Note: the PDK is modified. The flow below ran on IHP SG13G2 with a modified .lib file, in which the cells' delays, pin capacitances and power were randomly rescaled. The results are therefore not those of the original IHP SG13G2. The other PDK files (.lef, .gds, wire RC) are unchanged.

### src/rtl/fft_mag_scheduler.sv
// Frame-granular round-robin scheduler sharing one fixed-latency FFT magnitude
// datapath between NUM_CH streams; a tag line tracks each sample to its result.
module fft_mag_scheduler #(
  parameter int NUM_CH    = 2,
  parameter int FRAME_LEN = 1024,
  parameter int PIPE_LAT  = 32,
  parameter int DW        = 20,
  parameter int MW        = 21,
  localparam int CW = (NUM_CH > 1) ? $clog2(NUM_CH) : 1,
  localparam int BW = $clog2(FRAME_LEN)
) (
  input  logic                 clk,
  input  logic                 rst,
  input  logic [NUM_CH-1:0]    ch_valid,
  input  logic [NUM_CH-1:0]    ch_sof,
  input  logic [NUM_CH*DW-1:0] ch_real,
  input  logic [NUM_CH*DW-1:0] ch_imag,
  output logic [NUM_CH-1:0]    ch_ready,
  output logic                 dp_valid,
  output logic [DW-1:0]        dp_real,
  output logic [DW-1:0]        dp_imag,
  input  logic [MW-1:0]        dp_mag,
  output logic                 mag_valid,
  output logic [MW-1:0]        mag_out,
  output logic [CW-1:0]        mag_ch,
  output logic [BW-1:0]        mag_bin,
  output logic                 mag_sof,
  output logic                 mag_eof,
  output logic                 busy,
  output logic [NUM_CH-1:0]    err_sticky
);

  typedef enum logic {IDLE, STREAM} state_t;

  typedef struct packed {
    logic          v;
    logic [CW-1:0] ch;
    logic [BW-1:0] bin;
    logic          sof;
    logic          eof;
  } tag_t;

  state_t            state, state_nxt;
  logic [CW-1:0]     grant, grant_nxt, rr_ptr;
  logic [BW-1:0]     bin_cnt;
  logic              hs_stream, last_bin;
  logic [NUM_CH-1:0] sof_req, flush, err_set;
  tag_t              issue_tag, exit_tag;
  tag_t              tag_line [PIPE_LAT+1];

  function automatic logic [CW-1:0] wrap_idx(input logic [CW-1:0] base, input int off);
    int s;
    s = int'(base) + off;
    if (s >= NUM_CH) s = s - NUM_CH;
    return CW'(s);
  endfunction

  assign sof_req   = ch_valid & ch_sof;
  assign hs_stream = (state == STREAM) && ch_valid[grant];
  assign last_bin  = (bin_cnt == BW'(FRAME_LEN-1));

  always_ff @(posedge clk or negedge rst) begin
    if (!rst) begin
      state   <= IDLE;
      grant   <= '0;
      rr_ptr  <= '0;
      bin_cnt <= '0;
    end else begin
      state <= state_nxt;
      grant <= grant_nxt;
      if (hs_stream) begin
        if (last_bin) begin
          bin_cnt <= '0;
          rr_ptr  <= (grant == CW'(NUM_CH-1)) ? '0 : grant + 1'b1;
        end else begin
          bin_cnt <= bin_cnt + 1'b1;
        end
      end
    end
  end

  // Descending scan so the smallest offset from rr_ptr wins the grant.
  always_comb begin
    state_nxt = state;
    grant_nxt = grant;
    case (state)
      IDLE: begin
        for (int i = NUM_CH-1; i >= 0; i--) begin
          if (sof_req[wrap_idx(rr_ptr, i)]) begin
            grant_nxt = wrap_idx(rr_ptr, i);
            state_nxt = STREAM;
          end
        end
      end
      STREAM: if (hs_stream && last_bin) state_nxt = IDLE;
      default: state_nxt = IDLE;
    endcase
  end

  always_comb begin
    flush   = '0;
    err_set = '0;
    if (state == IDLE) flush = ch_valid & ~ch_sof;
    if (hs_stream && ch_sof[grant] && (bin_cnt != '0)) err_set[grant] = 1'b1;
  end

  always_comb begin
    ch_ready = '0;
    case (state)
      IDLE:    ch_ready = flush;
      STREAM:  ch_ready[grant] = 1'b1;
      default: ch_ready = '0;
    endcase
  end

  always_ff @(posedge clk or negedge rst) begin
    if (!rst) err_sticky <= '0;
    else      err_sticky <= err_sticky | flush | err_set;
  end

  always_ff @(posedge clk or negedge rst) begin
    if (!rst) begin
      issue_tag <= '0;
      dp_real   <= '0;
      dp_imag   <= '0;
    end else begin
      issue_tag <= {hs_stream, grant, bin_cnt, (bin_cnt == '0), last_bin};
      if (hs_stream) begin
        dp_real <= ch_real[grant*DW +: DW];
        dp_imag <= ch_imag[grant*DW +: DW];
      end
    end
  end

  assign dp_valid = issue_tag.v;

  // One stage beyond PIPE_LAT accounts for the datapath's own input register.
  always_ff @(posedge clk or negedge rst) begin
    if (!rst) begin
      for (int i = 0; i <= PIPE_LAT; i++) tag_line[i] <= '0;
    end else begin
      tag_line[0] <= issue_tag;
      for (int i = 1; i <= PIPE_LAT; i++) tag_line[i] <= tag_line[i-1];
    end
  end

  assign exit_tag = tag_line[PIPE_LAT];

  always_ff @(posedge clk or negedge rst) begin
    if (!rst) begin
      mag_valid <= 1'b0;
      mag_out   <= '0;
      mag_ch    <= '0;
      mag_bin   <= '0;
      mag_sof   <= 1'b0;
      mag_eof   <= 1'b0;
    end else begin
      mag_valid <= exit_tag.v;
      mag_sof   <= exit_tag.v & exit_tag.sof;
      mag_eof   <= exit_tag.v & exit_tag.eof;
      if (exit_tag.v) begin
        mag_out <= dp_mag;
        mag_ch  <= exit_tag.ch;
        mag_bin <= exit_tag.bin;
      end
    end
  end

  always_comb begin
    busy = (state == STREAM) | issue_tag.v;
    for (int i = 0; i <= PIPE_LAT; i++) busy = busy | tag_line[i].v;
  end

endmodule
### config.mk
export PLATFORM = ihp-sg13g2
export DESIGN_NAME = fft_mag_scheduler
export DESIGN_NICKNAME = d
export VERILOG_FILES = /design/src/rtl/fft_mag_scheduler.sv
export SDC_FILE = /design/constraint.sdc
export NUM_CORES = 1
export LEC_CHECK = 0
export BUFFER_PORTS_ARGS = -buffer_cell sg13g2_buf_4
export CAP_MARGIN = 0
export CORE_MARGIN = 24
export CORE_UTILIZATION = 50
export CTS_BUF_LIST = sg13g2_buf_16
export CTS_CLUSTER_SIZE = 7
export DETAILED_ROUTE_END_ITERATION = 16
export LIB_FILES = /design/modified/sg13g2_stdcell_typ_1p20V_25C.lib
export PLACE_DENSITY = 0.77
export SLEW_MARGIN = 20
export SYNTH_ARGS = -nofsm -noshare
export SYNTH_HDL_FRONTEND = slang
export SYNTH_SLANG_ARGS = --single-unit
export TNS_END_PERCENT = 10
### constraint.sdc
create_clock -name clk -period 1.03 [get_ports clk]
set_input_delay 0.103 -clock clk [delete_from_list [all_inputs] [get_ports clk]]
set_output_delay 0.103 -clock clk [all_outputs]
set_load 0.01 [all_outputs]
### ihp-sg13g2_excerpts/config.mk
# Excerpt of ihp-sg13g2/config.mk
# A value set with ?= is a default, which the design's own settings replace.
export DONT_USE_CELLS += \
sg13g2_lgcp_1 \
sg13g2_sighold \
sg13g2_slgcp_1 \
sg13g2_dfrbp_2
export MIN_ROUTING_LAYER    ?= Metal2
export MAX_ROUTING_LAYER    ?= Metal5
### ihp-sg13g2_excerpts/tech.lef
# Excerpt of ihp-sg13g2/lef/sg13g2_tech.lef
LAYER Metal1
  TYPE ROUTING ;
  DIRECTION HORIZONTAL ;
  PITCH 0.42 ;
  WIDTH 0.16 ;
END Metal1
LAYER Metal2
  TYPE ROUTING ;
  DIRECTION VERTICAL ;
  PITCH 0.48 ;
  WIDTH 0.20 ;
END Metal2
LAYER Metal3
  TYPE ROUTING ;
  DIRECTION HORIZONTAL ;
  PITCH 0.42 ;
  WIDTH 0.20 ;
END Metal3
LAYER Metal4
  TYPE ROUTING ;
  DIRECTION VERTICAL ;
  PITCH 0.48 ;
  WIDTH 0.20 ;
END Metal4
LAYER Metal5
  TYPE ROUTING ;
  DIRECTION HORIZONTAL ;
  PITCH 0.42 ;
  WIDTH 0.20 ;
END Metal5
# Excerpt of ihp-sg13g2/lef/sg13g2_stdcell.lef
SITE CoreSite
  CLASS CORE ;
  SIZE 0.48 BY 3.78 ;
END CoreSite
### ihp-sg13g2_excerpts/setRC.tcl
# Excerpt of ihp-sg13g2/setRC.tcl
# Resistance in kohm and capacitance in pF, per um of wire. Final timing uses extracted values instead.
set_layer_rc -layer Metal2 -resistance 2.53519E-03 -capacitance 1.69121E-04
set_layer_rc -layer Metal3 -resistance 1.54329E-03 -capacitance 1.82832E-04
set_layer_rc -layer Metal4 -resistance 6.31424E-04 -capacitance 1.66454E-04
set_layer_rc -layer Metal5 -resistance 6.84051E-04 -capacitance 8.57431E-05
set_wire_rc -signal -resistance 2.07259E-03 -capacitance 1.73072E-04
set_wire_rc -clock -resistance 2.48603E-03 -capacitance 1.44812E-04
### ihp-sg13g2_excerpts/modified/cells.lib
/* Modified .lib (not the original IHP SG13G2 values) */
/* An excerpt, not the whole library; the values are the modified ones that the flow read. It holds,
   for a selection of cell families, the type with the most total area after synthesis of run 1. It
   also covers part of the worst setup path after synthesis of run 1. Some of that path's arcs have
   their delay table, with only the index points near the path's slews and loads. Where several
   tables fit an arc's edges, the slowest sets its delay; tables that set no delay on this path are
   left out. Further tables are examples, with their first few index points only. Other cells,
   attributes and tables are omitted. */
/* /design/modified/sg13g2_stdcell_typ_1p20V_25C.lib (modified) */
library (sg13g2_stdcell_typ_1p20V_25C) {
  delay_model : table_lookup;
  capacitive_load_unit (1,pf);
  leakage_power_unit : "1pW";
  time_unit : "1ns";
  voltage_unit : "1V";
  input_threshold_pct_fall : 50;
  input_threshold_pct_rise : 50;
  nom_voltage : 1.2;
  output_threshold_pct_fall : 50;
  output_threshold_pct_rise : 50;
  slew_lower_threshold_pct_fall : 20;
  slew_lower_threshold_pct_rise : 20;
  slew_upper_threshold_pct_fall : 80;
  slew_upper_threshold_pct_rise : 80;
  power_lut_template (POWER_7x7ds1) {
    variable_1 : input_transition_time;
    variable_2 : total_output_net_capacitance;
  }
  lu_table_template (TIMING_DELAY_7x7ds1) {
    variable_1 : input_net_transition;
    variable_2 : total_output_net_capacitance;
  }
  power_lut_template (passive_POWER_7x1ds1) {
    variable_1 : input_transition_time;
  }
  cell (sg13g2_a21oi_1) {
    area : 9.072;
    cell_leakage_power : 135.083;
    pin (Y) {
      direction : "output";
      function : "!((A1*A2)+B1)";
      timing () {
        related_pin : "A1";
        timing_sense : negative_unate;
        timing_type : combinational;
        cell_rise (TIMING_DELAY_7x7ds1) {
          index_1 ("0.0186, 0.0966");
          index_2 ("0.001, 0.0234");
          values ( \
            "0.0637979, 0.243036", \
            "0.098801, 0.28718" \
          );
        }
      }
    }
    pin (A1) {
      direction : "input";
      capacitance : 0.00352629;
    }
    pin (A2) {
      direction : "input";
      capacitance : 0.0035679;
    }
    pin (B1) {
      direction : "input";
      capacitance : 0.0033676;
    }
  }
  cell (sg13g2_and2_1) {
    area : 9.072;
    pin (X) {
      direction : "output";
      function : "(A*B)";
      timing () {
        related_pin : "B";
        timing_sense : positive_unate;
        timing_type : combinational;
        cell_rise (TIMING_DELAY_7x7ds1) {
          index_1 ("0.0186, 0.0966");
          index_2 ("0.001, 0.0234");
          values ( \
            "0.113383, 0.223531", \
            "0.162851, 0.274262" \
          );
        }
      }
    }
    pin (A) {
      direction : "input";
      capacitance : 0.00233916;
    }
    pin (B) {
      direction : "input";
      capacitance : 0.00233323;
    }
  }
  cell (sg13g2_and4_1) {
    area : 14.5152;
    cell_leakage_power : 89.6263;
    pin (X) {
      direction : "output";
      function : "(A*B*C*D)";
    }
    pin (A) {
      direction : "input";
      capacitance : 0.00218019;
    }
    pin (B) {
      direction : "input";
      capacitance : 0.00229613;
    }
    pin (C) {
      direction : "input";
      capacitance : 0.00229189;
    }
    pin (D) {
      direction : "input";
      capacitance : 0.00229922;
    }
  }
  cell (sg13g2_buf_16) {
    area : 45.36;
    cell_leakage_power : 1039.04;
    pin (X) {
      direction : "output";
      function : "A";
      internal_power () {
        related_pin : "A";
        rise_power (POWER_7x7ds1) {
          index_1 ("0.0186, 0.0966, 0.174");
          index_2 ("0.001, 0.3744");
          values ( \
            "0.0908269, 0.101075", \
            "0.0893987, 0.0965119", \
            "0.0908536, 0.094953" \
          );
        }
      }
    }
    pin (A) {
      direction : "input";
      capacitance : 0.0170499;
    }
  }
  cell (sg13g2_buf_8) {
    area : 23.5872;
    pin (X) {
      direction : "output";
      function : "A";
      timing () {
        related_pin : "A";
        timing_sense : positive_unate;
        timing_type : combinational;
        cell_fall (TIMING_DELAY_7x7ds1) {
          index_1 ("0.0186, 0.0966, 0.174");
          index_2 ("0.001, 0.1872");
          values ( \
            "0.0592584, 0.120869", \
            "0.0941861, 0.156934", \
            "0.117441, 0.182223" \
          );
        }
      }
    }
    pin (A) {
      direction : "input";
      capacitance : 0.00856578;
    }
  }
  cell (sg13g2_dfrbpq_1) {
    area : 48.9888;
    cell_leakage_power : 454.359;
    pin (Q) {
      direction : "output";
      function : "IQ";
      timing () {
        related_pin : "CLK";
        timing_sense : non_unate;
        timing_type : rising_edge;
        cell_fall (TIMING_DELAY_7x7ds1) {
          index_1 ("0.0186, 0.0966, 0.174");
          index_2 ("0.001, 0.0234");
          values ( \
            "0.148114, 0.200753", \
            "0.184218, 0.236979", \
            "0.20849, 0.261223" \
          );
        }
      }
    }
    pin (CLK) {
      direction : "input";
      capacitance : 0.00282507;
      internal_power () {
        rise_power (passive_POWER_7x1ds1) {
          index_1 ("0.0186, 0.0966, 0.174");
          values ( \
            "0.0104945, 0.0101275, 0.0101526" \
          );
        }
      }
    }
    pin (D) {
      direction : "input";
      capacitance : 0.00144801;
    }
    pin (RESET_B) {
      direction : "input";
      capacitance : 0.00518839;
    }
    ff (IQ,IQN) {
      clear : "RESET_B'";
      clocked_on : "CLK";
      next_state : "D";
    }
  }
  cell (sg13g2_inv_1) {
    area : 5.4432;
    cell_leakage_power : 35.2818;
    pin (Y) {
      direction : "output";
      function : "!(A)";
      timing () {
        related_pin : "A";
        timing_sense : negative_unate;
        timing_type : combinational;
        cell_rise (TIMING_DELAY_7x7ds1) {
          index_1 ("0.0186, 0.0966");
          index_2 ("0.001, 0.0234");
          values ( \
            "0.0197421, 0.081501", \
            "0.0382401, 0.122284" \
          );
        }
      }
    }
    pin (A) {
      direction : "input";
      capacitance : 0.00324022;
    }
  }
  cell (sg13g2_mux2_1) {
    area : 18.144;
    cell_leakage_power : 192.144;
    pin (X) {
      direction : "output";
      function : "(!S*A0)+(S*A1)";
      timing () {
        related_pin : "S";
        timing_sense : negative_unate;
        timing_type : combinational;
        when : "(A0 * !A1)";
        cell_rise (TIMING_DELAY_7x7ds1) {
          index_1 ("0.0186, 0.0966");
          index_2 ("0.001, 0.0234, 0.039");
          values ( \
            "0.143297, 0.229157, 0.283324", \
            "0.18459, 0.270579, 0.324763" \
          );
        }
      }
      internal_power () {
        related_pin : "S";
        rise_power (POWER_7x7ds1) {
          index_1 ("0.0186, 0.0966");
          index_2 ("0.001, 0.0234");
          values ( \
            "0.00717065, 0.00747132", \
            "0.00709849, 0.00738392" \
          );
        }
      }
    }
    pin (A0) {
      direction : "input";
      capacitance : 0.0025303;
    }
    pin (A1) {
      direction : "input";
      capacitance : 0.002625;
    }
    pin (S) {
      direction : "input";
      capacitance : 0.00459578;
    }
  }
  cell (sg13g2_nand4_1) {
    area : 10.8864;
    cell_leakage_power : 78.7517;
    pin (Y) {
      direction : "output";
      function : "!(A*B*C*D)";
      timing () {
        related_pin : "A";
        timing_sense : negative_unate;
        timing_type : combinational;
        cell_rise (TIMING_DELAY_7x7ds1) {
          index_1 ("0.0186, 0.0966");
          index_2 ("0.001, 0.0234, 0.039");
          values ( \
            "0.0479677, 0.159724, 0.235821", \
            "0.0924445, 0.235836, 0.31423" \
          );
        }
      }
    }
    pin (A) {
      direction : "input";
      capacitance : 0.00232553;
    }
    pin (B) {
      direction : "input";
      capacitance : 0.00243838;
    }
    pin (C) {
      direction : "input";
      capacitance : 0.00245355;
    }
    pin (D) {
      direction : "input";
      capacitance : 0.00242947;
    }
  }
  cell (sg13g2_nor4_1) {
    area : 10.8864;
    cell_leakage_power : 62.8499;
    pin (Y) {
      direction : "output";
      function : "!(A+B+C+D)";
      timing () {
        related_pin : "A";
        timing_sense : negative_unate;
        timing_type : combinational;
        cell_rise (TIMING_DELAY_7x7ds1) {
          index_1 ("0.0186, 0.0966, 0.174");
          index_2 ("0.001, 0.0234, 0.039");
          values ( \
            "0.19582, 0.646597, 0.956489", \
            "0.238562, 0.690657, 1.00133", \
            "0.26704, 0.72329, 1.03458" \
          );
        }
      }
    }
    pin (A) {
      direction : "input";
      capacitance : 0.00283741;
    }
    pin (B) {
      direction : "input";
      capacitance : 0.00285285;
    }
    pin (C) {
      direction : "input";
      capacitance : 0.00282371;
    }
    pin (D) {
      direction : "input";
      capacitance : 0.00269096;
    }
  }
  cell (sg13g2_o21ai_1) {
    area : 9.072;
    cell_leakage_power : 96.2464;
    pin (Y) {
      direction : "output";
      function : "!((A1+A2)*B1)";
      timing () {
        related_pin : "A1";
        timing_sense : negative_unate;
        timing_type : combinational;
        cell_rise (TIMING_DELAY_7x7ds1) {
          index_1 ("0.0186, 0.0966, 0.174");
          index_2 ("0.001, 0.0234");
          values ( \
            "0.078873, 0.26388", \
            "0.112511, 0.302118", \
            "0.134383, 0.334843" \
          );
        }
      }
    }
    pin (A1) {
      direction : "input";
      capacitance : 0.00354013;
    }
    pin (A2) {
      direction : "input";
      capacitance : 0.00350763;
    }
    pin (B1) {
      direction : "input";
      capacitance : 0.00337011;
    }
  }
  cell (sg13g2_or4_1) {
    area : 14.5152;
    cell_leakage_power : 103.01;
    pin (X) {
      direction : "output";
      function : "(A+B+C+D)";
      timing () {
        related_pin : "A";
        timing_sense : positive_unate;
        timing_type : combinational;
        cell_rise (TIMING_DELAY_7x7ds1) {
          index_1 ("0.0186, 0.0966");
          index_2 ("0.001, 0.0234");
          values ( \
            "0.0763315, 0.155026", \
            "0.125012, 0.203533" \
          );
        }
      }
    }
    pin (A) {
      direction : "input";
      capacitance : 0.00201852;
    }
    pin (B) {
      direction : "input";
      capacitance : 0.00194778;
    }
    pin (C) {
      direction : "input";
      capacitance : 0.00192222;
    }
    pin (D) {
      direction : "input";
      capacitance : 0.00185819;
    }
  }
  cell (sg13g2_xnor2_1) {
    area : 14.5152;
    cell_leakage_power : 157.761;
    pin (Y) {
      direction : "output";
      function : "!(A^B)";
      timing () {
        related_pin : "A";
        timing_sense : non_unate;
        timing_type : combinational;
        cell_rise (TIMING_DELAY_7x7ds1) {
          index_1 ("0.0186, 0.0966, 0.174");
          index_2 ("0.001, 0.0234");
          values ( \
            "0.0609236, 0.208785", \
            "0.0917703, 0.244813", \
            "0.110933, 0.275931" \
          );
        }
      }
    }
    pin (A) {
      direction : "input";
      capacitance : 0.00466609;
    }
    pin (B) {
      direction : "input";
      capacitance : 0.0042233;
    }
  }
}
# results with the modified .lib
* Yosys cells after proc, flatten, opt, wreduce, memory -nomap -nowiden
Index checks and enable logic that the tools add are counted. Widths: inputs -> output; s select.
Storage, ports and cells: flip-flop bits (word level) 566, logic and storage cells 275, bits of input ports 107, output and inout port bits 81
Cells by class: equality and inequality tests 1, bitwise logic cells 42, magnitude comparators 6, add/subtract/negate cells 5, multiply operators 1, muxes and demuxes 25, shifts and indexed selects 2, reductions and logical operators 10
Operator list (count):
- $shiftx 40x7->20 | 2
- $or 1x1->1 | 34
- $mux 1 | 19
- $add 10x1->10 const B | 1
- $eq 10x10->1 const B | 1
- $logic_not 10->1 | 1
- $mux 10 | 1
- $reduce_bool 10->1 | 1
- $lt 1x2->1 const B | 3
- $logic_and 1x1->1 | 5
- $and 2x2->2 | 2
- $mul 1x3->4 const B | 1
- $mux 2 | 2
- $or 2x2->2 | 2
- $pmux 2 s2 | 1
- $reduce_and 2->1 | 2
- $add 1x1->2 const B | 1
- $and 1x1->1 | 2
- $ge 1x2->1 const B | 1
- $ge 2x2->1 const B | 1
- $not 2->2 | 1
- $pmux 1 s2 | 1
- $reduce_bool 2->1 | 1
- $sub 1x1->1 const B | 2
- other kinds (4) | 4

* Longest topological paths before layout
Gate-level depths: netlist of run 1.
depth in word-level cells 34, gate-level depth with buffers 6, depth with buffers taken out 3

* Worst setup path before layout of run 1
OpenSTA, ideal clock, no wires.
path type register -> register, from register grant, to register dp_imag[0], data arrival time 0.974 ns, stages on the path, launching flop included 7, setup time 0.120 ns, path slack -0.064 ns, period minus slack after synthesis 1.094 ns, path buffers 3, cell sequence dfrbpq_1 -> buf_8 -> mux2_1 -> and2_1 -> buf_8 -> buf_16 -> mux2_1
Between the ends: word-level cells in the longest chain between the ends 3
Ends and longest elaborated chain:
- start, declared | line 44 | logic [CW-1:0] grant, grant_nxt, rr_ptr;
- start signal, assigned | line 70 | grant <= grant_nxt;
- parallel branches: the longest is 3 deep, another holds $mul 1x3->4
- end signal, assigned | line 130 | dp_imag <= ch_imag[grant*DW +: DW];
- end, declared | line 21 | output logic [DW-1:0] dp_imag,
Parallel ways; which one is timed is not known. The select of a mux whose other input is x is not followed. A chain may end at the register's enable or synchronous reset.

* Worst setup path in the final report of run 1
from register tag_line[461] (netlist name), to output port busy
Between the ends: word-level cells in the longest chain between the ends 33
Ends and longest elaborated chain:
- start, declared | line 49 | tag_t tag_line [PIPE_LAT+1];
- $or 1x1->1 (33 in series) | line 171 | for (int i = 0; i <= PIPE_LAT; i++) busy = busy | tag_line[i].v;
- end, declared | line 29 | output logic busy,
Every way passes these cells.

* Cells and area after synthesis of run 1, for the excerpt's cell types
Instances and area:
- dfrbpq_1 | count 566, area 27727.7 um^2
- mux2_1 | count 115, area 2086.6 um^2
- buf_16 | count 4, area 181.4 um^2
- xnor2_1 | count 9, area 130.6 um^2
- nand4_1 | count 11, area 119.8 um^2
- and4_1 | count 6, area 87.1 um^2
- nor4_1 | count 8, area 87.1 um^2
- buf_8 | count 3, area 70.8 um^2
- and2_1 | count 4, area 36.3 um^2
- or4_1 | count 2, area 29.0 um^2
- o21ai_1 | count 3, area 27.2 um^2
- a21oi_1 | count 2, area 18.1 um^2
- inv_1 | count 2, area 10.9 um^2
- types not in the excerpt (12) | count 28, area 277.6 um^2
- total | count 763, area 30890.1 um^2

* Worst setup path after synthesis of run 1, arc by arc
OpenSTA, ideal clock, no wires.
Launch: path type register -> register, launch clock arrival 0.0000 ns
Arcs:
- dfrbpq_1 | timing arc CLK->Q, edges rise->fall, slew at the input 0.0000 ns, output load 0.0099 pF, cell delay 0.1604 ns
- buf_8 | timing arc A->X, edges fall->fall, slew at the input 0.0384 ns, output load 0.0303 pF, cell delay 0.0779 ns
- mux2_1 | timing arc S->X, edges fall->rise, slew at the input 0.0259 ns, output load 0.0111 pF, cell delay 0.1858 ns
- and2_1 | timing arc B->X, edges rise->rise, slew at the input 0.0758 ns, output load 0.0087 pF, cell delay 0.1879 ns
- buf_8 | timing arc A->X, edges rise->rise, slew at the input 0.0803 ns, output load 0.0786 pF, cell delay 0.1096 ns
- buf_16 | timing arc A->X, edges rise->rise, slew at the input 0.0507 ns, output load 0.0464 pF, cell delay 0.0757 ns
- mux2_1 | timing arc S->X, edges rise->fall, slew at the input 0.0253 ns, output load 0.0015 pF, cell delay 0.1771 ns
At the end point: data arrival time 0.9742 ns, data required time 0.9104 ns, path slack -0.0638 ns

# results with the modified .lib
==> results of run 1 <==
## worst paths after layout
kind	start	endpoint	slack, ps
worst max register to register	grant	dp_real[3]	-100
worst max-delay path	tag_line[461]	busy	-960
worst min-delay path	dp_mag[11]	mag_out[11]	30
min in group asynchronous	rst	issue_tag[3]	40
worst min register to register	tag_line[157]	tag_line[143]	180
max in group asynchronous	rst	tag_line[349]	370
## through the flow
step / hold WS (ps) / std cells
2_1_floorplan: 176 / 763
3_3_place_gp: 176 / 1111
3_5_place_dp: 177 / 1114
4_1_cts: 0.519 / 1239
5_1_grt: 1.03 / 1248
6_report: 31.1 / 1248
## metal layers
metal / GRT usage, % / wire (microns) / vias up
Metal4: 0 / 94 / 0
Metal2: 15.4 / 23000 / 3571
Metal3: 10.3 / 19300 / 21
Metal1: - / - / 4042
Metal5: 0 / 0 / -
## kinds of logic after synthesis
| logic type | share of synthesized area, % |
|---|---|
| flops | 89.8 |
| mux | 6.75 |
| simple gates | 1.69 |
| buf+inv | 1.09 |
| xor+xnor | 0.470 |
| compound gates | 0.229 |
## flip-flops by register name (all words and copies together) (netlist names), 2 cells and up
name,count
mag_out,21
issue_tag,13
exit_tag,14
bin_cnt,10
err_sticky,2
tag_line,448
dp_real,20
dp_imag,20
mag_bin,10
## cells in the mapped netlist
| master | number | area share, % |
|---|---|---|
| dfrbpq_1 | 566 | 90 |
| mux2_1 | 115 | 6.8 |
| nand4_1 | 11 | 0.39 |
| buf_1 | 9 | 0.21 |
| xnor2_1 | 9 | 0.42 |
| nor4_1 | 8 | 0.28 |
| and4_1 | 6 | 0.28 |
| and3_1 | 5 | 0.21 |
| and2_1 | 4 | 0.12 |
| buf_16 | 4 | 0.59 |
| nand3_1 | 4 | 0.12 |
| buf_8 | 3 | 0.23 |
| o21ai_1 | 3 | 0.088 |
| a21oi_1 | 2 | 0.059 |
| inv_1 | 2 | 0.035 |
| nor2b_1 | 2 | 0.059 |
| or4_1 | 2 | 0.094 |
| a221oi_1 | 1 | 0.047 |
| a22oi_1 | 1 | 0.035 |
| buf_2 | 1 | 0.029 |
| nand2_1 | 1 | 0.023 |
| nor2_1 | 1 | 0.023 |
| nor3_1 | 1 | 0.029 |
| nor4_2 | 1 | 0.070 |
| xor2_1 | 1 | 0.047 |
## power groups by stage
stage / logic (mW) / clock network, mW / registers (mW)
floorplan: 0.864 / 0 / 35.4
global placement: 2.87 / 0 / 35.5
CTS: 3.09 / 26.7 / 35.6
global route: 3.35 / 27.4 / 35.9
detailed placement: 2.94 / 0 / 35.6
finish: 3.13 / 26.4 / 35.6
## cell type report
| cell class | instances | area [sq um] |
|---|---|---|
| flip-flops and latches | 566 | 27700 |
| clock inverters | 1 | 5.44 |
| clock buffers | 113 | 5130 |
| fillers | 2179 | 20400 |
| repair buffers | 388 | 4820 |
| multi-input cells | 178 | 2880 |
| inverters | 2 | 16.3 |
## worst max-delay path, delay by kind of cell, from the launching register on
kind | cells | cell delay, ps
buf+inv | 2 | 240
simple gates | 3 | 1160
flops | 1 | 180
## what timing repair did
| action | CTS | global route |
|---|---|---|
| gates resized for setup | 31 | 21 |
| pin swaps | 16 | 10 |
| hold buffers | 9 | 2 |
| hold endpoints to repair | 9 | 2 |
| setup buffers | 2 | 8 |
| setup endpoints to repair | 55 | 66 |
==> results.py, run 1 <==
metrics = {
    "run_status": {
        "status": "finished, violations left",
        "violations": "max-fanout violations, negative setup slack",
    },
    "floorplanning": {
        "die_area_sq_um": 87900,
        "pin_count": 188,
        "initial_core_util_pct": 50.7,
        "tapcell.inserted": 0,
        "placementRows": 65,
        "die_h_microns": 297,
        "fp.dieW_microns": 297,
        "coreArea_sq_um": 61000,
    },
    "setup_path": {
        "crit_fanout": 2,
        "cp.required_ps": 930,
        "end_kind": "output pin",
        "slowest_stage": "nand4_1",
        "max_stage_delay_ps": 490,
        "path_class": "reg -> out",
        "reg2reg_depth": 6,
        "critPathLaunchType": "flip-flop",
        "critical_path.cell_chain": "nor4_2 > and4_1 > nand4_1 > buf_1 > buf_4",
        "worstPathArrival_ps": 1880,
    },
    "sta": {
        "tightest_slew_ps": 534,
        "setup-tns-final_ps": -4260,
        "fin_crit_sh_pct": 193,
        "final.setup.worst_slack_ps": -956,
        "fmax_mhz": 503,
        "grt_setup_unrepaired": "yes",
        "relSlewSlack_pct": 78.7,
        "slew_violations": 0,
        "fin_crit_ps": 1990,
        "final-hold-violation-count": 0,
        "setup_viol": 53,
        "drv_fanout": 1,
        "fin_skew_ps": 8.60,
    },
    "routing": {
        "ant_nets": 0,
        "drt_iter0_drc": 260,
        "viasPerCell": 6.12,
        "dr.pass1.iters": 4,
        "drc": 0,
        "wl_per_cell_microns": 34.0,
        "drt-total-wl_microns": 42400,
        "vias": 7634,
    },
    "place": {
        "dpl_cell_area_sq_um": 34900,
        "pre_cts_ws_ps": -769,
        "hpwlAfterDp_microns": 26700,
        "io_buffers": 187,
        "place.gp.congestion": 0.593,
    },
    "logic_synthesis": {
        "yosysWarnings": 1,
        "ys_types": 25,
        "syn-mean-instance-area_sq_um": 40.5,
        "syn_nets": 870,
        "syn_inst": 763,
        "mappedNetlistArea_sq_um": 30900,
        "synth_seq_cells": 566,
        "yosysSeqAreaShare_pct": 89.8,
    },
    "clock_network": {
        "clk_pin_slew_worst_paths_ps": 20,
        "cts-root-buf": "buf_16",
        "cts_buffer_depth": 3,
        "cts_made_buffers": 98,
        "cts_tree": "done",
        "clock_latency_ps": 300,
        "h-tree-depth": 4,
        "clock_sink_count": 566,
    },
    "pwr": {
        "p_per_area_nw_per_um2": 1600,
        "power.total_mw": 65.1,
        "seqPwrFrac_pct": 54.6,
        "switching_share_pct": 13.7,
        "p_comb_share_pct": 4.8,
        "p_clk_share_pct": 40.6,
        "p_int_mw": 56.2,
        "switching_power_mw": 8.89,
        "vdd_drop_max_v": 0.0347,
        "p_leak_nw": 1170,
    },
    "global_route": {
        "grt.overflow.total": 0,
        "antenna_found_initial": 0,
        "grt_pass1_vias": 8685,
        "grt_max_degree": 17,
        "grtUsageTotal_pct": 6.31,
        "grt_pass1_wl_microns": 65600,
    },
    "cells_and_area": {
        "drive_gt1_share_pct": 31.6,
        "antenna_cells": 0,
        "final_area_sq_um": 40600,
        "final_util_pct": 66.6,
        "nets": 1341,
        "final_common_cell": "dfrbpq_1",
        "mostFrequentLayoutCells": "dfrbpq_1, buf_4, buf_16, mux2_1, buf_1",
        "area_delta_synth_final_pct": 31.4,
    },
    "hold_path": {
        "hold_path.class": "in -> reg",
        "holdPathStages": 2,
    },
    "flow_run": {
        "drv_cap": 0,
    },
}
Power figures use the tool's default switching activity.
==> run 2: changes to the inputs <==
SETUP_SLACK_MARGIN = 0.3   (was default)
# results with the modified .lib
==> run 2 against run 1 <==
The flow still finishes with violations (max-fanout violations, negative setup slack). Routed wire length rose by 1.4%. Maximum frequency increased by 4.3%. Via count increased by 0.10%. Power grew 0.42%. Sequential power is essentially flat. Register-to-register slack worse by 20 ps. Flip-flop and latch count unchanged. Die area stayed put. Cell area increased by 0.61%. Clock skew decreased by 0.60 ps. Largest power group unchanged.
==> results.py, run 2 (synthesis results as in run 1) <==
metrics = {
    "run_status": {
        "status": "finished, violations left",
        "violations": "max-fanout violations, negative setup slack",
    },
    "place": {
        "io_buffers": 187,
        "place.gp.congestion": 0.593,
        "dpl_cell_area_sq_um": 34900,
        "hpwlAfterDp_microns": 26700,
    },
    "global_route": {
        "grt_pass1_vias": 8673,
        "grtUsageTotal_pct": 6.26,
        "grt.overflow.total": 0,
        "grt_pass1_wl_microns": 65200,
        "antenna_found_initial": 0,
        "grt_max_degree": 17,
    },
    "sta": {
        "fin_crit_ps": 1900,
        "drv_fanout": 1,
        "relSlewSlack_pct": 80.0,
        "slew_violations": 0,
        "tightest_slew_ps": 502,
        "fin_skew_ps": 8.00,
        "grt_setup_unrepaired": "yes",
        "setup_viol": 45,
        "fmax_mhz": 525,
        "final.setup.worst_slack_ps": -874,
        "final-hold-violation-count": 0,
        "fin_crit_sh_pct": 185,
    },
    "cells_and_area": {
        "nets": 1340,
        "top_regs": "tag_line (448), mag_out (21)",
        "regArea_sq_um": 27800,
        "largest_reg_flops": 448,
        "area_delta_synth_final_pct": 32.2,
        "mostFrequentLayoutCells": "dfrbpq_1, buf_4, buf_16, mux2_1, buf_1",
        "multi_input_area_sq_um": 2880,
        "antenna_cells": 0,
        "final_common_cell": "dfrbpq_1",
        "n_fill_cell": 2147,
        "top_register": "tag_line",
        "final_util_pct": 67.0,
        "drive_gt1_share_pct": 34.2,
        "final_area_sq_um": 40800,
    },
    "floorplanning": {
        "tapcell.inserted": 0,
        "placementRows": 65,
        "die_h_microns": 297,
        "fp.dieW_microns": 297,
        "pin_count": 188,
        "coreArea_sq_um": 61000,
        "die_area_sq_um": 87900,
        "initial_core_util_pct": 50.7,
    },
    "clock_network": {
        "clock_sink_count": 566,
        "cts_tree": "done",
        "cts-root-buf": "buf_16",
        "cts_buffer_depth": 3,
        "cts_made_buffers": 98,
        "h-tree-depth": 4,
        "clk_pin_slew_worst_paths_ps": 20,
        "clock_latency_ps": 300,
    },
    "routing": {
        "wl_per_cell_microns": 34.5,
        "viasPerCell": 6.13,
        "ant_nets": 0,
        "drt-total-wl_microns": 43000,
        "dr.pass1.iters": 4,
        "vias": 7642,
        "drc": 0,
        "drt_iter0_drc": 264,
    },
    "setup_path": {
        "critical_path.cell_chain": "nor4_2 > and4_1 > nand4_1 > buf_1 > buf_4",
        "crit_fanout": 2,
        "path_class": "reg -> out",
        "critPathLaunchType": "flip-flop",
        "end_kind": "output pin",
        "max_stage_delay_ps": 460,
        "cp.required_ps": 930,
        "worstPathArrival_ps": 1800,
        "slowest_stage": "nand4_1",
        "reg2reg_depth": 6,
    },
    "hold_path": {
        "hold_path.class": "in -> reg",
        "holdPathStages": 2,
    },
    "flow_run": {
        "drv_cap": 0,
    },
    "pwr": {
        "power.total_mw": 65.4,
        "p_per_area_nw_per_um2": 1600,
        "p_leak_nw": 1170,
        "vdd_drop_max_v": 0.0329,
    },
}
==> run 2: cell types whose count changed in the layout (fill, tap and decap cells not counted) <==
cell	change
buf_4	-5
dfrbpq_1	-25
buf_16	+2
buf_8	+11
buf_1	-7
dfrbpq_2	+25
buf_2	-1
dlygate4sd3_1	-1
==> run 2: final timing paths <==
check / from / to / slack, ps
min in group asynchronous: rst / issue_tag[3] / 40
worst min-delay path: dp_mag[11] / mag_out[11] / 30
worst min register to register: tag_line[157] / tag_line[143] / 180
max in group asynchronous: rst / tag_line[349] / 360
worst max register to register: grant / dp_real[3] / -120
worst max-delay path: tag_line[461] / busy / -870
==> run 2: metrics by stage <==
step	hold slack, ps	worst slack (ps)	cells	TNS (ps)
4_1_cts	0.406	-1040	1239	-3290
2_1_floorplan	176	-63.8	763	-2480
5_1_grt	1.67	-1200	1247	-5840
3_5_place_dp	177	-769	1114	-7480
6_report	31.0	-874	1247	-3030
3_3_place_gp	176	-594	1111	-6150
==> run 2: layer usage <==
metal   routed length [microns]  track usage [%]  vias up
Metal1                        -                -     4043
Metal2                    23400             15.2     3583
Metal3                    19500             10.3       16
Metal4                       67                0        0
Metal5                        0                0        -
==> run 2: worst max-delay path, delay by kind of cell (launching register included) <==
family	cells	cell delay, ps
buf+inv	2	240
flops	1	180
simple gates	3	1090
==> run 2: power breakdown <==
group          total, mW  internal, mW  switching (mW)
Combinational       3.28          2.07            1.22
Clock               26.5          19.7            6.79
Sequential          35.6          34.6           0.972
==> run 2: layout make-up <==
| type | instances | share of cell area [%] |
|---|---|---|
| clock inverters | 1 | 0.0133 |
| flip-flops and latches | 566 | 68.0 |
| repair buffers | 387 | 12.3 |
| multi-input cells | 178 | 7.05 |
| inverters | 2 | 0.0400 |
| clock buffers | 113 | 12.6 |
==> run 2: repair_timing <==
item | in CTS | in global routing
resized for setup | 54 | 48
hold buffers | 9 | 1
setup endpoints to repair | 101 | 108
hold endpoints to repair | 9 | 1
setup buffers | 2 | 7
pin swaps | 21 | 16
==> run 3: changes to the inputs <==
CORE_UTILIZATION = 55   (was 50)
PLACE_DENSITY = 0.92   (was 0.77)
clock period = 1.8 ns   (was 1.03 ns; I/O delays follow)
# results with the modified .lib
==> run 3 against run 2 <==
The run ends with max-fanout violations unresolved. Power down 43%. Clock power down 43%. Clock skew up 2.9 ps. Non-clock buffer count down 66. Cell count down 5.3%. Flip-flop and latch count unchanged. Utilization up 4.2 points. Routed wire length up 8.3%. Cell area down 3.3%. Die area down 7.6%. Worst setup slack better by 910 ps. Clock-buffer cell count unchanged.
==> results.py, run 3 (synthesis results as in run 1) <==
metrics = {
    "routing": {
        "dr.pass1.iters": 4,
        "drt_iter0_drc": 392,
        "wl_metal2_microns": 25800,
        "route.metal3.wl_microns": 20400,
        "top_layer_used": "Metal4",
        "drt-total-wl_microns": 46500,
        "vias": 7509,
        "drc": 0,
        "wl_per_cell_microns": 39.4,
        "metal4_length_microns": 325,
        "viasPerCell": 6.36,
        "ant_nets": 0,
    },
    "sta": {
        "fin_crit_ps": 1760,
        "slew_violations": 0,
        "drv_fanout": 1,
        "tightest_slew_ps": 348,
        "relSlewSlack_pct": 86.1,
        "final.hold.worst_slack_ps": 93.5,
        "fin_skew_ps": 10.9,
        "final-hold-violation-count": 0,
        "fin_crit_sh_pct": 97.8,
        "fmax_mhz": 568,
        "grt_setup_unrepaired": "yes",
        "setup_viol": 0,
    },
    "floorplanning": {
        "pin_count": 188,
        "coreArea_sq_um": 55500,
        "placementRows": 62,
        "die_h_microns": 285,
        "initial_core_util_pct": 55.7,
        "die_area_sq_um": 81200,
        "tapcell.inserted": 0,
        "fp.dieW_microns": 285,
    },
    "setup_path": {
        "worstPathArrival_ps": 1580,
        "end_kind": "output pin",
        "cp_num_buf_inv": 1,
        "crit_fanout": 2,
        "crit_family": "simple AND/OR/NAND/NOR gates",
        "path_class": "reg -> out",
        "reg2reg_slack_ps": 350,
        "reg2reg_depth": 4,
        "critPathLaunchType": "flip-flop",
        "worst_r2r_startpoint": "bin_cnt[0]",
        "reg2reg_to": "bin_cnt[9]",
        "cp.required_ps": 1620,
        "critical_path.cell_chain": "nor4_2 > and4_1 > nand4_1 > buf_4",
        "crit_start": "tag_line[139]",
        "cp.depth": 4,
        "max_stage_delay_ps": 360,
        "slowest_stage": "and4_1",
        "crit_path_end": "busy",
    },
    "clock_network": {
        "clock_sink_count": 566,
        "h-tree-depth": 4,
        "hold_buffers": 0,
        "cts_made_buffers": 98,
        "cts_buffer_depth": 3,
        "cts_tree": "done",
        "cts-root-buf": "buf_16",
        "clk_pin_slew_worst_paths_ps": 20,
        "clock_latency_ps": 300,
    },
    "cells_and_area": {
        "largest_reg_flops": 448,
        "top_regs": "tag_line (448), mag_out (21)",
        "drive_gt1_share_pct": 26.8,
        "nets": 1274,
        "antenna_cells": 0,
        "top_register": "tag_line",
        "mostFrequentLayoutCells": "dfrbpq_1, buf_4, buf_1, mux2_1, buf_16",
        "final_common_cell": "dfrbpq_1",
        "n_fill_cell": 1776,
        "area_delta_synth_final_pct": 27.8,
    },
    "flow_run": {
        "drv_cap": 0,
    },
    "global_route": {
        "grt_pass1_wl_microns": 70500,
        "grt_pass1_vias": 8603,
        "grt.overflow.total": 0,
        "grt_max_degree": 17,
        "antenna_found_initial": 0,
        "grtUsageTotal_pct": 7.61,
    },
    "run_status": {
        "status": "finished, violations left",
        "violations": "max-fanout violations",
    },
    "pwr": {
        "p_per_area_nw_per_um2": 942,
        "p_leak_nw": 988,
        "power.total_mw": 37.2,
        "vdd_drop_max_v": 0.0122,
    },
    "place": {
        "io_buffers": 187,
        "place.gp.congestion": 0.625,
        "hpwlAfterDp_microns": 30100,
    },
    "hold_path": {
        "hold_path.class": "in -> reg",
    },
}
## run 3: metrics by stage
step	TNS, ps	cell area (sq um)	std cells	util (%)	setup WS, ps
6_report	0	39500	1181	71.2	38.8
5_1_grt	-94.0	39500	1181	71.2	-94.0
4_1_cts	0	39500	1181	71.1	16.7
3_5_place_dp	0	34300	1066	61.8	237
3_3_place_gp	0	34300	1066	61.8	235
2_1_floorplan	0	30900	763	-	657
## run 3: cell type report
| cell class | count | area [sq um] | share of cell area, % |
|---|---|---|---|
| flip-flops and latches | 566 | 27700 | 70.3 |
| clock buffers | 113 | 5130 | 13.0 |
| inverters | 2 | 10.9 | 0.0276 |
| multi-input cells | 178 | 2880 | 7.31 |
| repair buffers | 321 | 3710 | 9.41 |
| clock inverters | 1 | 5.44 | 0.0138 |
## run 3: worst min-delay path by stage
stage	start	to	slack (ps)	cells after the start
after floorplan	tag_line[14]	exit_tag[0]	180	0
after global placement	tag_line[285]	tag_line[271]	180	0
after CTS	dp_mag[2]	mag_out[2]	50	2
after detailed placement	tag_line[150]	tag_line[136]	180	0
final	dp_mag[3]	mag_out[3]	90	2
after global routing	dp_mag[10]	mag_out[10]	60	2
## run 3: metal layers
metal	up-vias	global-route usage, %
Metal3	61	11.8
Metal4	0	0.0422
Metal2	3539	19.4
Metal5	-	0
Metal1	3909	-
## run 3: timing repair
| action | 4_1_cts | 5_1_grt |
|---|---|---|
| setup buffers | 1 | 0 |
| gates resized for setup | 6 | 4 |
| endpoints found under the setup margin | 1 | 25 |
| pin swaps | 2 | 2 |
## run 3: power by group
group	switching, mW	internal [mW]	total (mW)
clock	3.92	11.3	15.2
combinational	0.659	0.901	1.56
sequential	0.648	19.8	20.4
